## src/rtl/pipe_id_stage.sv

```systemverilog
`default_nettype none
// ============================================================================
// Module   : pipe_id_stage
// Purpose  : MIPS instruction-decode stage: register file, writeback bypass,
//            load-use stall detection and the registered ID/EX payload.
// Revision : 1.0
// ============================================================================

module pipe_id_stage #(
  parameter int WIDTH = 32,
  parameter int NREG  = 32
) (
  input  logic                     CLK,
  input  logic                     RST,
  input  logic                     in_valid,
  input  logic [31:0]              Ins,
  input  logic                     flush,
  input  logic                     wb_we,
  input  logic [$clog2(NREG)-1:0]  wb_adr,
  input  logic [WIDTH-1:0]         wb_data,
  output logic                     stall,
  output logic                     out_valid,
  output logic [WIDTH-1:0]         out_rdata1,
  output logic [WIDTH-1:0]         out_rdata2,
  output logic [WIDTH-1:0]         out_ed,
  output logic [$clog2(NREG)-1:0]  out_wadr,
  output logic                     out_we,
  output logic                     out_memread,
  output logic [5:0]               out_op
);

  localparam int AW = $clog2(NREG);

  localparam logic [5:0] c_op_rtype = 6'b000000;
  localparam logic [5:0] c_op_j     = 6'b000010;
  localparam logic [5:0] c_op_jal   = 6'b000011;
  localparam logic [5:0] c_op_beq   = 6'b000100;
  localparam logic [5:0] c_op_bne   = 6'b000101;
  localparam logic [5:0] c_op_andi  = 6'b001100;
  localparam logic [5:0] c_op_ori   = 6'b001101;
  localparam logic [5:0] c_op_xori  = 6'b001110;
  localparam logic [5:0] c_op_lw    = 6'b100011;
  localparam logic [5:0] c_op_sw    = 6'b101011;

  logic [WIDTH-1:0] regs_q [NREG];

  logic             valid_q,   valid_d;
  logic [WIDTH-1:0] rdata1_q,  rdata1_d;
  logic [WIDTH-1:0] rdata2_q,  rdata2_d;
  logic [WIDTH-1:0] ed_q,      ed_d;
  logic [AW-1:0]    wadr_q,    wadr_d;
  logic             we_q,      we_d;
  logic             memread_q, memread_d;
  logic [5:0]       op_q,      op_d;

  logic [5:0]       w_op;
  logic [AW-1:0]    w_rs, w_rt, w_rd, w_dest;
  logic [15:0]      w_imm;
  logic             w_zext, w_we, w_memread, w_wb_ok;
  logic [WIDTH-1:0] w_ed, w_rdata1, w_rdata2;

  assign w_op  = Ins[31:26];
  assign w_rs  = Ins[21 +: AW];
  assign w_rt  = Ins[16 +: AW];
  assign w_rd  = Ins[11 +: AW];
  assign w_imm = Ins[15:0];

  assign w_wb_ok = wb_we && (wb_adr != '0);

  always_comb begin
    w_zext = (w_op == c_op_andi) || (w_op == c_op_ori) || (w_op == c_op_xori);
    w_ed   = w_zext ? {{(WIDTH-16){1'b0}}, w_imm} : {{(WIDTH-16){w_imm[15]}}, w_imm};

    if (w_op == c_op_jal)        w_dest = AW'(NREG-1);
    else if (w_op == c_op_rtype) w_dest = w_rd;
    else                         w_dest = w_rt;

    // A destination of r0 can never be written, so never advertise a write.
    w_we = !((w_op == c_op_beq) || (w_op == c_op_bne) ||
             (w_op == c_op_j)   || (w_op == c_op_sw)) && (w_dest != '0);
    w_memread = (w_op == c_op_lw);

    if (w_rs == '0)                          w_rdata1 = '0;
    else if (w_wb_ok && (wb_adr == w_rs))    w_rdata1 = wb_data;
    else                                     w_rdata1 = regs_q[w_rs];

    if (w_rt == '0)                          w_rdata2 = '0;
    else if (w_wb_ok && (wb_adr == w_rt))    w_rdata2 = wb_data;
    else                                     w_rdata2 = regs_q[w_rt];
  end

  assign stall = in_valid & valid_q & memread_q & (wadr_q != '0) &
                 ((wadr_q == w_rs) | (wadr_q == w_rt));

  // Flush and stall both insert an all-zero bubble; flush simply wins.
  always_comb begin
    valid_d   = 1'b0;
    rdata1_d  = '0;
    rdata2_d  = '0;
    ed_d      = '0;
    wadr_d    = '0;
    we_d      = 1'b0;
    memread_d = 1'b0;
    op_d      = '0;
    if (!flush && !stall) begin
      valid_d   = in_valid;
      rdata1_d  = w_rdata1;
      rdata2_d  = w_rdata2;
      ed_d      = w_ed;
      wadr_d    = w_dest;
      we_d      = w_we;
      memread_d = w_memread;
      op_d      = w_op;
    end
  end

  always_ff @(posedge CLK or posedge RST) begin
    if (RST) begin
      valid_q   <= 1'b0;
      rdata1_q  <= '0;
      rdata2_q  <= '0;
      ed_q      <= '0;
      wadr_q    <= '0;
      we_q      <= 1'b0;
      memread_q <= 1'b0;
      op_q      <= '0;
    end else begin
      valid_q   <= valid_d;
      rdata1_q  <= rdata1_d;
      rdata2_q  <= rdata2_d;
      ed_q      <= ed_d;
      wadr_q    <= wadr_d;
      we_q      <= we_d;
      memread_q <= memread_d;
      op_q      <= op_d;
    end
  end

  always_ff @(posedge CLK or posedge RST) begin
    if (RST) begin
      for (int i = 0; i < NREG; i++) regs_q[i] <= '0;
    end else if (w_wb_ok) begin
      regs_q[wb_adr] <= wb_data;
    end
  end

  assign out_valid   = valid_q;
  assign out_rdata1  = rdata1_q;
  assign out_rdata2  = rdata2_q;
  assign out_ed      = ed_q;
  assign out_wadr    = wadr_q;
  assign out_we      = we_q;
  assign out_memread = memread_q;
  assign out_op      = op_q;

endmodule

`default_nettype wire

```

## config.mk

```make
export PLATFORM = asap7
export DESIGN_NAME = pipe_id_stage
export DESIGN_NICKNAME = d
export VERILOG_FILES = /design/src/rtl/pipe_id_stage.sv
export SDC_FILE = /design/constraint.sdc
export NUM_CORES = 2
export LEC_CHECK = 0
export BUFFER_PORTS_ARGS = -buffer_cell BUFx2_ASAP7_75t_R
export CAP_MARGIN = 25
export CORE_MARGIN = 1.5
export CORE_UTILIZATION = 30
export CORNER = WC
export DETAILED_ROUTE_END_ITERATION = 7
export PLACE_DENSITY = 0.48
export SLEW_MARGIN = 20
export SYNTH_ARGS = -nofsm -noshare
export SYNTH_HDL_FRONTEND = slang
export SYNTH_SLANG_ARGS = --single-unit
```

## constraint.sdc

```tcl
# times in ps, capacitances in fF
create_clock -name CLK -period 5710 [get_ports CLK]
set_input_delay 571 -clock CLK [delete_from_list [all_inputs] [get_ports CLK]]
set_output_delay 571 -clock CLK [all_outputs]
set_load 1 [all_outputs]
```

## asap7_excerpts/config.mk

```make
# Excerpt of asap7/config.mk
# The design's config.mk overrides what is set with ?=.
export DONT_USE_CELLS          = *x1p*_ASAP7* *xp*_ASAP7*
export DONT_USE_CELLS          += SDF* ICG*
export PLACE_DENSITY ?= 0.60
export MIN_ROUTING_LAYER       ?= M2
export MIN_CLK_ROUTING_LAYER   ?= M4
export MAX_ROUTING_LAYER       ?= M7
```

## asap7_excerpts/tech.lef

```lef
# Excerpt of asap7/lef/asap7_tech_1x_201209.lef
LAYER M2
  TYPE ROUTING ;
  DIRECTION HORIZONTAL ;
  WIDTH 0.018 ;
  PITCH 0.045 0.036 ;
END M2
LAYER M3
  TYPE ROUTING ;
  DIRECTION VERTICAL ;
  PITCH 0.036 ;
  WIDTH 0.018 ;
END M3
LAYER M4
  TYPE ROUTING ;
  DIRECTION HORIZONTAL ;
  PITCH 0.048 ;
  WIDTH 0.024 ;
END M4
LAYER M5
  TYPE ROUTING ;
  DIRECTION VERTICAL ;
  PITCH 0.048 ;
  WIDTH 0.024 ;
END M5
LAYER M6
  TYPE ROUTING ;
  DIRECTION HORIZONTAL ;
  PITCH 0.064 ;
  WIDTH 0.032 ;
END M6
LAYER M7
  TYPE ROUTING ;
  DIRECTION VERTICAL ;
  PITCH 0.064 ;
  WIDTH 0.032 ;
  TYPE ROUTING ;
  DIRECTION VERTICAL ;
END M7
# Excerpt of asap7/lef/asap7sc7p5t_28_R_1x_220121a.lef
SITE asap7sc7p5t
  CLASS CORE ;
  SIZE 0.054 BY 0.270 ;
END asap7sc7p5t
```

## asap7_excerpts/setRC.tcl

```tcl
# Excerpt of asap7/setRC.tcl
# kohm/um and fF/um, for estimates until the routed wires are extracted.
set_layer_rc -layer M2 -resistance 4.62311E-02 -capacitance 1.84542E-01
set_layer_rc -layer M3 -resistance 3.63251E-02 -capacitance 1.53955E-01
set_layer_rc -layer M4 -resistance 2.03083E-02 -capacitance 1.89434E-01
set_layer_rc -layer M5 -resistance 1.93005E-02 -capacitance 1.71593E-01
set_layer_rc -layer M6 -resistance 1.18619E-02 -capacitance 1.76146E-01
set_layer_rc -layer M7 -resistance 1.25311E-02 -capacitance 1.47030E-01
set_wire_rc -signal -resistance 3.23151E-02 -capacitance 1.73323E-01
set_wire_rc -clock -resistance 5.13971E-02 -capacitance 1.44549E-01
```

## asap7_excerpts/cells.lib

```liberty
/* Excerpt of the cell library that the flow read, with its values unchanged. It holds, for a
   selection of cell families, the type with the most total area after synthesis. It also covers
   part of the worst setup path after synthesis. Some of that path's arcs have their delay table,
   with only the index points near the path's slews and loads. Of an arc's conditions, only those
   that set its delay on the path are kept. Units and nominal conditions, the same in each file, are
   given once. Everything else is left out. */
/* asap7/lib/NLDM/asap7sc7p5t_AO_RVT_SS_nldm_211120.lib.gz */
library (asap7sc7p5t_AO_RVT_SS_nldm_211120) {
  delay_model : table_lookup;
  capacitive_load_unit (1,ff);
  leakage_power_unit : "1pW";
  time_unit : "1ps";
  voltage_unit : "1V";
  nom_temperature : 100;
  nom_voltage : 0.63;
  operating_conditions (PVT_0P63V_100C) {
    process : 1;
    temperature : 100;
    voltage : 0.63;
  }
  lu_table_template (delay_template_7x7_x1) {
    variable_1 : input_net_transition;
    variable_2 : total_output_net_capacitance;
  }
  cell (AO21x2_ASAP7_75t_R) {
    area : 0.10206;
    pin (Y) {
      direction : output;
      function : "(A1 * A2) + (B)";
      timing () {
        related_pin : "A2";
        timing_sense : positive_unate;
        timing_type : combinational;
        cell_fall (delay_template_7x7_x1) {
          index_1 ("20, 40, 80");
          index_2 ("2.88, 5.76");
          values ( \
            "45.1128, 53.8023", \
            "51.2929, 59.7023", \
            "61.8239, 70.7593" \
          );
        }
      }
    }
    pin (A1) {
      direction : input;
      capacitance : 0.514953;
      rise_capacitance : 0.514953;
      fall_capacitance : 0.508024;
    }
    pin (A2) {
      direction : input;
      capacitance : 0.529686;
      rise_capacitance : 0.529686;
      fall_capacitance : 0.529582;
    }
    pin (B) {
      direction : input;
      capacitance : 0.530288;
      rise_capacitance : 0.526534;
      fall_capacitance : 0.530288;
    }
  }
}
/* asap7/lib/NLDM/asap7sc7p5t_INVBUF_RVT_SS_nldm_220122.lib.gz */
library (asap7sc7p5t_INVBUF_RVT_SS_nldm_211120) {
  lu_table_template (delay_template_7x7_x1) {
    variable_1 : input_net_transition;
    variable_2 : total_output_net_capacitance;
  }
  cell (BUFx2_ASAP7_75t_R) {
    area : 0.0729;
    pin (Y) {
      direction : output;
      function : "A";
      timing () {
        related_pin : "A";
        timing_sense : positive_unate;
        timing_type : combinational;
        cell_fall (delay_template_7x7_x1) {
          index_1 ("10, 20, 40");
          index_2 ("1.44, 2.88, 5.76, 11.52");
          values ( \
            "29.3422, 33.9744, 41.8852, 56.3616", \
            "32.9584, 37.607, 45.5072, 60.0092", \
            "39.9892, 44.6455, 52.5143, 66.8659" \
          );
        }
      }
    }
    pin (A) {
      direction : input;
      capacitance : 0.5065;
      rise_capacitance : 0.5065;
      fall_capacitance : 0.506375;
    }
  }
  cell (BUFx3_ASAP7_75t_R) {
    area : 0.08748;
    pin (Y) {
      direction : output;
      function : "A";
      timing () {
        related_pin : "A";
        timing_sense : positive_unate;
        timing_type : combinational;
        cell_rise (delay_template_7x7_x1) {
          index_1 ("5, 10, 20");
          index_2 ("2.88, 5.76");
          values ( \
            "25.3873, 32.0785", \
            "27.1437, 33.8478", \
            "30.8771, 37.5719" \
          );
        }
      }
    }
    pin (A) {
      direction : input;
      capacitance : 0.587707;
      rise_capacitance : 0.587656;
      fall_capacitance : 0.587707;
    }
  }
  cell (INVx1_ASAP7_75t_R) {
    area : 0.04374;
    pin (Y) {
      direction : output;
      function : "!A";
      timing () {
        related_pin : "A";
        timing_sense : negative_unate;
        timing_type : combinational;
        cell_rise (delay_template_7x7_x1) {
          index_1 ("10, 20, 40");
          index_2 ("0.72, 1.44");
          values ( \
            "11.7055, 16.4251", \
            "15.21, 20.0288", \
            "20.1677, 26.8262" \
          );
        }
      }
    }
    pin (A) {
      direction : input;
      capacitance : 0.578766;
      rise_capacitance : 0.578766;
      fall_capacitance : 0.578112;
    }
  }
}
/* asap7/lib/NLDM/asap7sc7p5t_OA_RVT_SS_nldm_211120.lib.gz */
library (asap7sc7p5t_OA_RVT_SS_nldm_211120) {
  cell (OA21x2_ASAP7_75t_R) {
    area : 0.10206;
    leakage_power () {
      value : 2495.68;
    }
    pin (Y) {
      direction : output;
      function : "(A1 * B) + (A2 * B)";
    }
    pin (A1) {
      direction : input;
      capacitance : 0.513005;
      rise_capacitance : 0.508331;
      fall_capacitance : 0.513005;
    }
    pin (A2) {
      direction : input;
      capacitance : 0.542924;
      rise_capacitance : 0.542924;
      fall_capacitance : 0.542145;
    }
    pin (B) {
      direction : input;
      capacitance : 0.531608;
      rise_capacitance : 0.531608;
      fall_capacitance : 0.525547;
    }
  }
}
/* asap7/lib/NLDM/asap7sc7p5t_SEQ_RVT_SS_nldm_220123.lib */
library (asap7sc7p5t_SEQ_RVT_SS_nldm_220123) {
  cell (DFFASRHQNx1_ASAP7_75t_R) {
    area : 0.37908;
    leakage_power () {
      value : 4004.39;
    }
    pin (QN) {
      direction : output;
      function : "IQN";
    }
    pin (CLK) {
      direction : input;
      capacitance : 0.433982;
      rise_capacitance : 0.433982;
      fall_capacitance : 0.433396;
    }
    pin (D) {
      direction : input;
      capacitance : 0.527811;
      rise_capacitance : 0.527811;
      fall_capacitance : 0.521693;
    }
    pin (RESETN) {
      direction : input;
      capacitance : 0.704025;
      rise_capacitance : 0.704025;
      fall_capacitance : 0.701066;
    }
    pin (SETN) {
      direction : input;
      capacitance : 1.02641;
      rise_capacitance : 1.02641;
      fall_capacitance : 1.0259;
    }
    ff (IQN,IQNN) {
      clear : "!SETN";
      clocked_on : "CLK";
      next_state : "!D";
      preset : "!RESETN";
    }
  }
}
/* asap7/lib/NLDM/asap7sc7p5t_SIMPLE_RVT_SS_nldm_211120.lib.gz */
library (asap7sc7p5t_SIMPLE_RVT_SS_nldm_211120) {
  lu_table_template (delay_template_7x7_x1) {
    variable_1 : input_net_transition;
    variable_2 : total_output_net_capacitance;
  }
  cell (NAND2x1_ASAP7_75t_R) {
    area : 0.08748;
    leakage_power () {
      value : 1019.9;
    }
    pin (Y) {
      direction : output;
      function : "(!A) + (!B)";
    }
    pin (A) {
      direction : input;
      capacitance : 0.924899;
      rise_capacitance : 0.924899;
      fall_capacitance : 0.89242;
    }
    pin (B) {
      direction : input;
      capacitance : 0.924444;
      rise_capacitance : 0.924352;
      fall_capacitance : 0.924444;
    }
  }
  cell (OR5x1_ASAP7_75t_R) {
    area : 0.11664;
    pin (Y) {
      direction : output;
      function : "(A) + (B) + (C) + (D) + (E)";
      timing () {
        related_pin : "D";
        timing_sense : positive_unate;
        timing_type : combinational;
        cell_fall (delay_template_7x7_x1) {
          index_1 ("5, 10, 20");
          index_2 ("0.72, 1.44");
          values ( \
            "69.546, 76.6316", \
            "70.6704, 77.7571", \
            "72.6214, 79.7066" \
          );
        }
      }
    }
    pin (A) {
      direction : input;
      capacitance : 0.483058;
      rise_capacitance : 0.483058;
      fall_capacitance : 0.480976;
    }
    pin (B) {
      direction : input;
      capacitance : 0.434739;
      rise_capacitance : 0.428503;
      fall_capacitance : 0.434739;
    }
    pin (C) {
      direction : input;
      capacitance : 0.433194;
      rise_capacitance : 0.425076;
      fall_capacitance : 0.433194;
    }
    pin (D) {
      direction : input;
      capacitance : 0.434474;
      rise_capacitance : 0.424912;
      fall_capacitance : 0.434474;
    }
    pin (E) {
      direction : input;
      capacitance : 0.47167;
      rise_capacitance : 0.461119;
      fall_capacitance : 0.47167;
    }
  }
  cell (XNOR2x2_ASAP7_75t_R) {
    area : 0.16038;
    pin (Y) {
      direction : output;
      function : "(A * B) + (!A * !B)";
      timing () {
        related_pin : "B";
        timing_sense : negative_unate;
        timing_type : combinational;
        when : "!A";
        cell_fall (delay_template_7x7_x1) {
          index_1 ("10, 20, 40, 80");
          index_2 ("1.44, 2.88, 5.76");
          values ( \
            "52.9318, 58.5412, 67.5719", \
            "55.9515, 61.5495, 70.5937", \
            "61.3654, 66.9726, 76.0082", \
            "69.093, 74.6678, 83.7015" \
          );
        }
      }
    }
    pin (A) {
      direction : input;
      capacitance : 0.902191;
      rise_capacitance : 0.901377;
      fall_capacitance : 0.902191;
    }
    pin (B) {
      direction : input;
      capacitance : 0.858791;
      rise_capacitance : 0.858791;
      fall_capacitance : 0.773648;
    }
  }
}
```

* The excerpt's cells in the synthesized netlist
** Instances and area
- DFFASRHQNx1 :: number 1087, total area 412.060 µm²
- OA21x2 :: number 1120, total area 114.307 µm²
- NAND2x1 :: number 1305, total area 114.161 µm²
- BUFx2 :: number 710, total area 51.759 µm²
- INVx1 :: number 610, total area 26.681 µm²
- BUFx3 :: number 67, total area 5.861 µm²
- OR5x1 :: number 28, total area 3.266 µm²
- XNOR2x2 :: number 20, total area 3.208 µm²
- AO21x2 :: number 1, total area 0.102 µm²
- types not in the excerpt (28) :: number 2636, total area 266.479 µm²
- total :: number 7584, total area 997.884 µm²

* Slew, load and delay along the worst setup path after synthesis
No wires, ideal clock.
** Launch
- Kind :: input-to-output
- Input arrival :: 571.0 ps
** Arcs
- BUFx3 :: arc A -> Y, edge in and out rise -> rise, input slew 0.0 ps, output load 3.86 fF, cell delay 25.9 ps
- XNOR2x2 :: arc B -> Y, edge in and out rise -> fall, input slew 24.7 ps, output load 0.43 fF, cell delay 53.3 ps
- OR5x1 :: arc D -> Y, edge in and out fall -> fall, input slew 14.7 ps, output load 0.53 fF, cell delay 69.7 ps
- AO21x2 :: arc A2 -> Y, edge in and out fall -> fall, input slew 24.0 ps, output load 4.43 fF, cell delay 51.0 ps
- BUFx2 :: arc A -> Y, edge in and out fall -> fall, input slew 32.4 ps, output load 5.07 fF, cell delay 48.0 ps
- INVx1 :: arc A -> Y, edge in and out fall -> rise, input slew 32.4 ps, output load 1.00 fF, cell delay 20.6 ps
** At the end point
- Arrival time :: 839.5 ps
- Data required time :: 5139.0 ps
- Slack :: 4299.5 ps

==> summary.txt <==
CTS
  • Clock Latency Late Sink: 146 ps
  • Clk root buf: BUFx16f
  • Post-CTS Hold Fix Bufs: 0
  • H-tree Lvls: 3
  • Post-CTS setup buffer count: 0
  • CTS max path bufs: 3
  • Post_cts resized: 0
  • CTS tree: built
  • Clock-pin slew on the worst setup and hold paths: 20 ps
  • CTS buffer count: 73
  • Clock sink count: 1087

Timing
  • Fin crit period: 1495 ps
  • Final setup fails: 0
  • Least-Margin Pin Slew: 271 ps
  • PnR worst setup slack: 4215 ps
  • TNS Setup: 0 ps
  • Maximum operating frequency: 669 MHz
  • Pins Over Slew Limit: 0
  • Final worst clock skew: 15.9 ps
  • Max transition margin: 0.155
  • RSZ-0062 raised after global routing: false
  • Hold Violations, Final: 0
  • Period utilization: 0.262

Critical path
  • Slowest stage delay, CP: 80 ps
  • Crit-path cells: BUFx8, XNOR2x2, OR5x1, AO21x2, INVx1, BUFx2
  • Worst path required time: 5139 ps
  • Worst setup SP type: input port
  • CP Capture Type: output pin
  • Kind of critical path: input port to output pin
  • CP Data Arrival Time: 924 ps
  • CP max-delay cell: XNOR2x2
  • CP max FO: 62

Power
  • Seq pwr share: 0.385
  • Max VDD drop: 0.397 mV
  • Sw Pwr: 0.179 mW
  • Final Power: 0.622 mW
  • Logic gate share of total power: 0.299
  • LEAKAGE: 10300 nW
  • Pwr dens: 572 nW/µm²
  • Sw frac: 0.288
  • Clock power frac: 0.316
  • P_int: 0.433 mW

Die
  • Core area: 3310 µm²
  • Die width: 60.7 µm
  • Die area: 3680 µm²
  • Die Y: 60.7 µm
  • Initial core utilization: 0.301
  • Io pins: 185
  • Rows: 213

Placed design
  • Placed Cells incl. Taps: 8911
  • PortBufs: 184
  • Post-DP HPWL: 22600 µm
  • DP Worst Slack: 4150 ps
  • Final Wtd Congestion: 0.579

Synth
  • Synth Flop Type: DFFASRHQNx1
  • Top cells by area, synth: DFFASRHQNx1, OA21x2, NAND2x1
  • Synthesized cell area: 998 µm²
  • Synth area leader: DFFASRHQNx1
  • Post-Synthesis Cells: 7584
  • Yosys warns: 1
  • Area share of the largest cell type after synthesis: 0.413
  • Flops & latches, synth: 1087
  • Synth unique cells: 37
  • Register area share after synthesis: 0.413
  • Asr flop ratio synth: 1.00
  • Mapped Avg Cell Area: 0.132 µm²

Routing
  • Post-route DRC violation count: 0
  • DR WL/cell: 4.17 µm
  • Total Wirelength: 37800 µm
  • Final ANT Viol Nets: 0
  • Routed vias/inst: 9.13
  • Drt first pass iters: 7
  • 1st-iter DRT viols: 2244
  • Vias: 82.9k

Cells and area
  • Share of cells above drive strength 1: 0.328
  • Area Growth Syn to Fin: 9.04%
  • Final Util: 0.328
  • Final net count: 8451
  • # diodes: 0
  • Final std cells w/o fill: 9072
  • Fill count: 15.6k

Global route
  • Vias in the first global route: 67.0k
  • All-Layer GR Usage: 0.118
  • Global-route wire length before repair: 50800 µm
  • Largest net degree at the start of global routing: 86
  • GR Overflow Total: 0

Flow run
  • Total of max-cap violations: 0

Status
  • Status: finished, final reports clean

Worst hold path
  • Hold/Removal Path Class: register to register
-- stage by stage --
stage	hold slack, ps	instance area, µm²
global route	107	1090
detailed placement	102	1040
floorplan	100	1050
CTS	103	1080
finish	103	1090
global placement	103	1040
-- registers in the layout, indices dropped and copies added (netlist names) --
name,cells
out_rdata1,32
out_rdata2,32
regs_q,992
out_valid,1
out_op,6
out_we,1
out_memread,1
out_wadr,5
out_ed,17
-- cells by family after synthesis --
group | count (synthesis) | share of synthesized area
AND/OR/NAND/NOR | 2181 | 0.193
flip-flops | 1087 | 0.413
AO/OA/AOI/OAI | 2868 | 0.301
buffers and inverters | 1427 | 0.0903
other | 1 | 0.0000438
XOR/XNOR | 20 | 0.00321
-- metal layers --
metal  GRT usage  vias to the layer above  wire length, µm
M6             0                        2                0
M5        0.0153                        2              721
M3         0.238                     6477            18100
M7             0                        -                0
M4        0.0350                      466             4560
M2         0.286                    49600            14500
M1             -                    26300                -
-- power by group through the flow --
stage	logic [mW]	clock network (mW)	registers, mW
global route	0.194	0.203	0.242
detailed placement	0.182	0	0.242
global placement	0.181	0	0.242
floorplan	0.162	0	0.245
finish	0.186	0.197	0.240
CTS	0.183	0.198	0.239
-- cell type report --
class,count,area (µm²),share of cell area
clock buffers,117,40.5,0.0372
clock inverters,12,1.62,0.00149
inverters,612,27.3,0.0251
multi-input cells,5069,496,0.455
flip-flops and latches,1087,412,0.379
well taps,641,18.7,0.0172
tie cells,1087,47.5,0.0437
repair buffers,447,44.8,0.0412
-- critical path: cells and delay by family --
kind                   cells  cell delay (ps)
buffers and inverters      3              107
XOR/XNOR                   1               80
AND/OR/NAND/NOR            1               71
AO/OA/AOI/OAI              1               54
-- cells in the final DEF, fill, tap and decap left out, drive strengths merged --
cell type,netlist,final
AO221,73,73
INV,612,622
XNOR2,20,20
OR2,68,68
NAND2,1305,1305
AND2,253,253
OA21,1120,1120
OR5,28,28
AOI21,3,3
AND5,5,5
OR4,28,28
OAI21,51,51
OA211,714,714
TIEHI,1,1087
AO21,800,800
CKINVDC,0,2
AO32,18,18
AOI221,6,6
BUF,815,564
AND3,146,146
DFFASRHQN,1087,1087
NOR2,58,58
AO22,38,38
AND4,18,18
AOI211,16,16
AOI22,21,21
OR3,272,272
OAI22,8,8
-- worst paths after layout --
check / start / end / slack [ps] / depth (start not counted)
hold reg to reg: regs_q[880] / regs_q[880] / 103 / 2
max in group asynchronous: RST / regs_q[38] / 4579 / 7
setup / recovery: Ins[16] / stall / 4215 / 6
setup reg to reg: out_wadr[2] / out_rdata2[20] / 4967 / 7
hold / removal: regs_q[880] / regs_q[880] / 103 / 2
min in group asynchronous: RST / regs_q[772] / 460 / 2
-- cells in the mapped netlist, types with 3 or more instances --
cell type    count
OR2x2           68
OR5x1           28
AOI221x1         6
OAI22x1          8
BUFx6f          14
OR3x1          272
AOI211x1        16
NOR2x1          57
AO21x1         799
AND5x1           5
OA211x2        714
NAND2x1       1305
INVx1          610
OR4x1           28
BUFx4f          18
AND2x2         252
BUFx3           67
AOI21x1          3
AO221x1         73
OAI21x1         51
OA21x2        1120
XNOR2x2         20
BUFx2          710
AO22x1          38
AO32x1          18
BUFx12f          6
AND4x1          18
DFFASRHQNx1   1087
AOI22x1         21
AND3x1         145
Power figures use the tool's default switching activity.
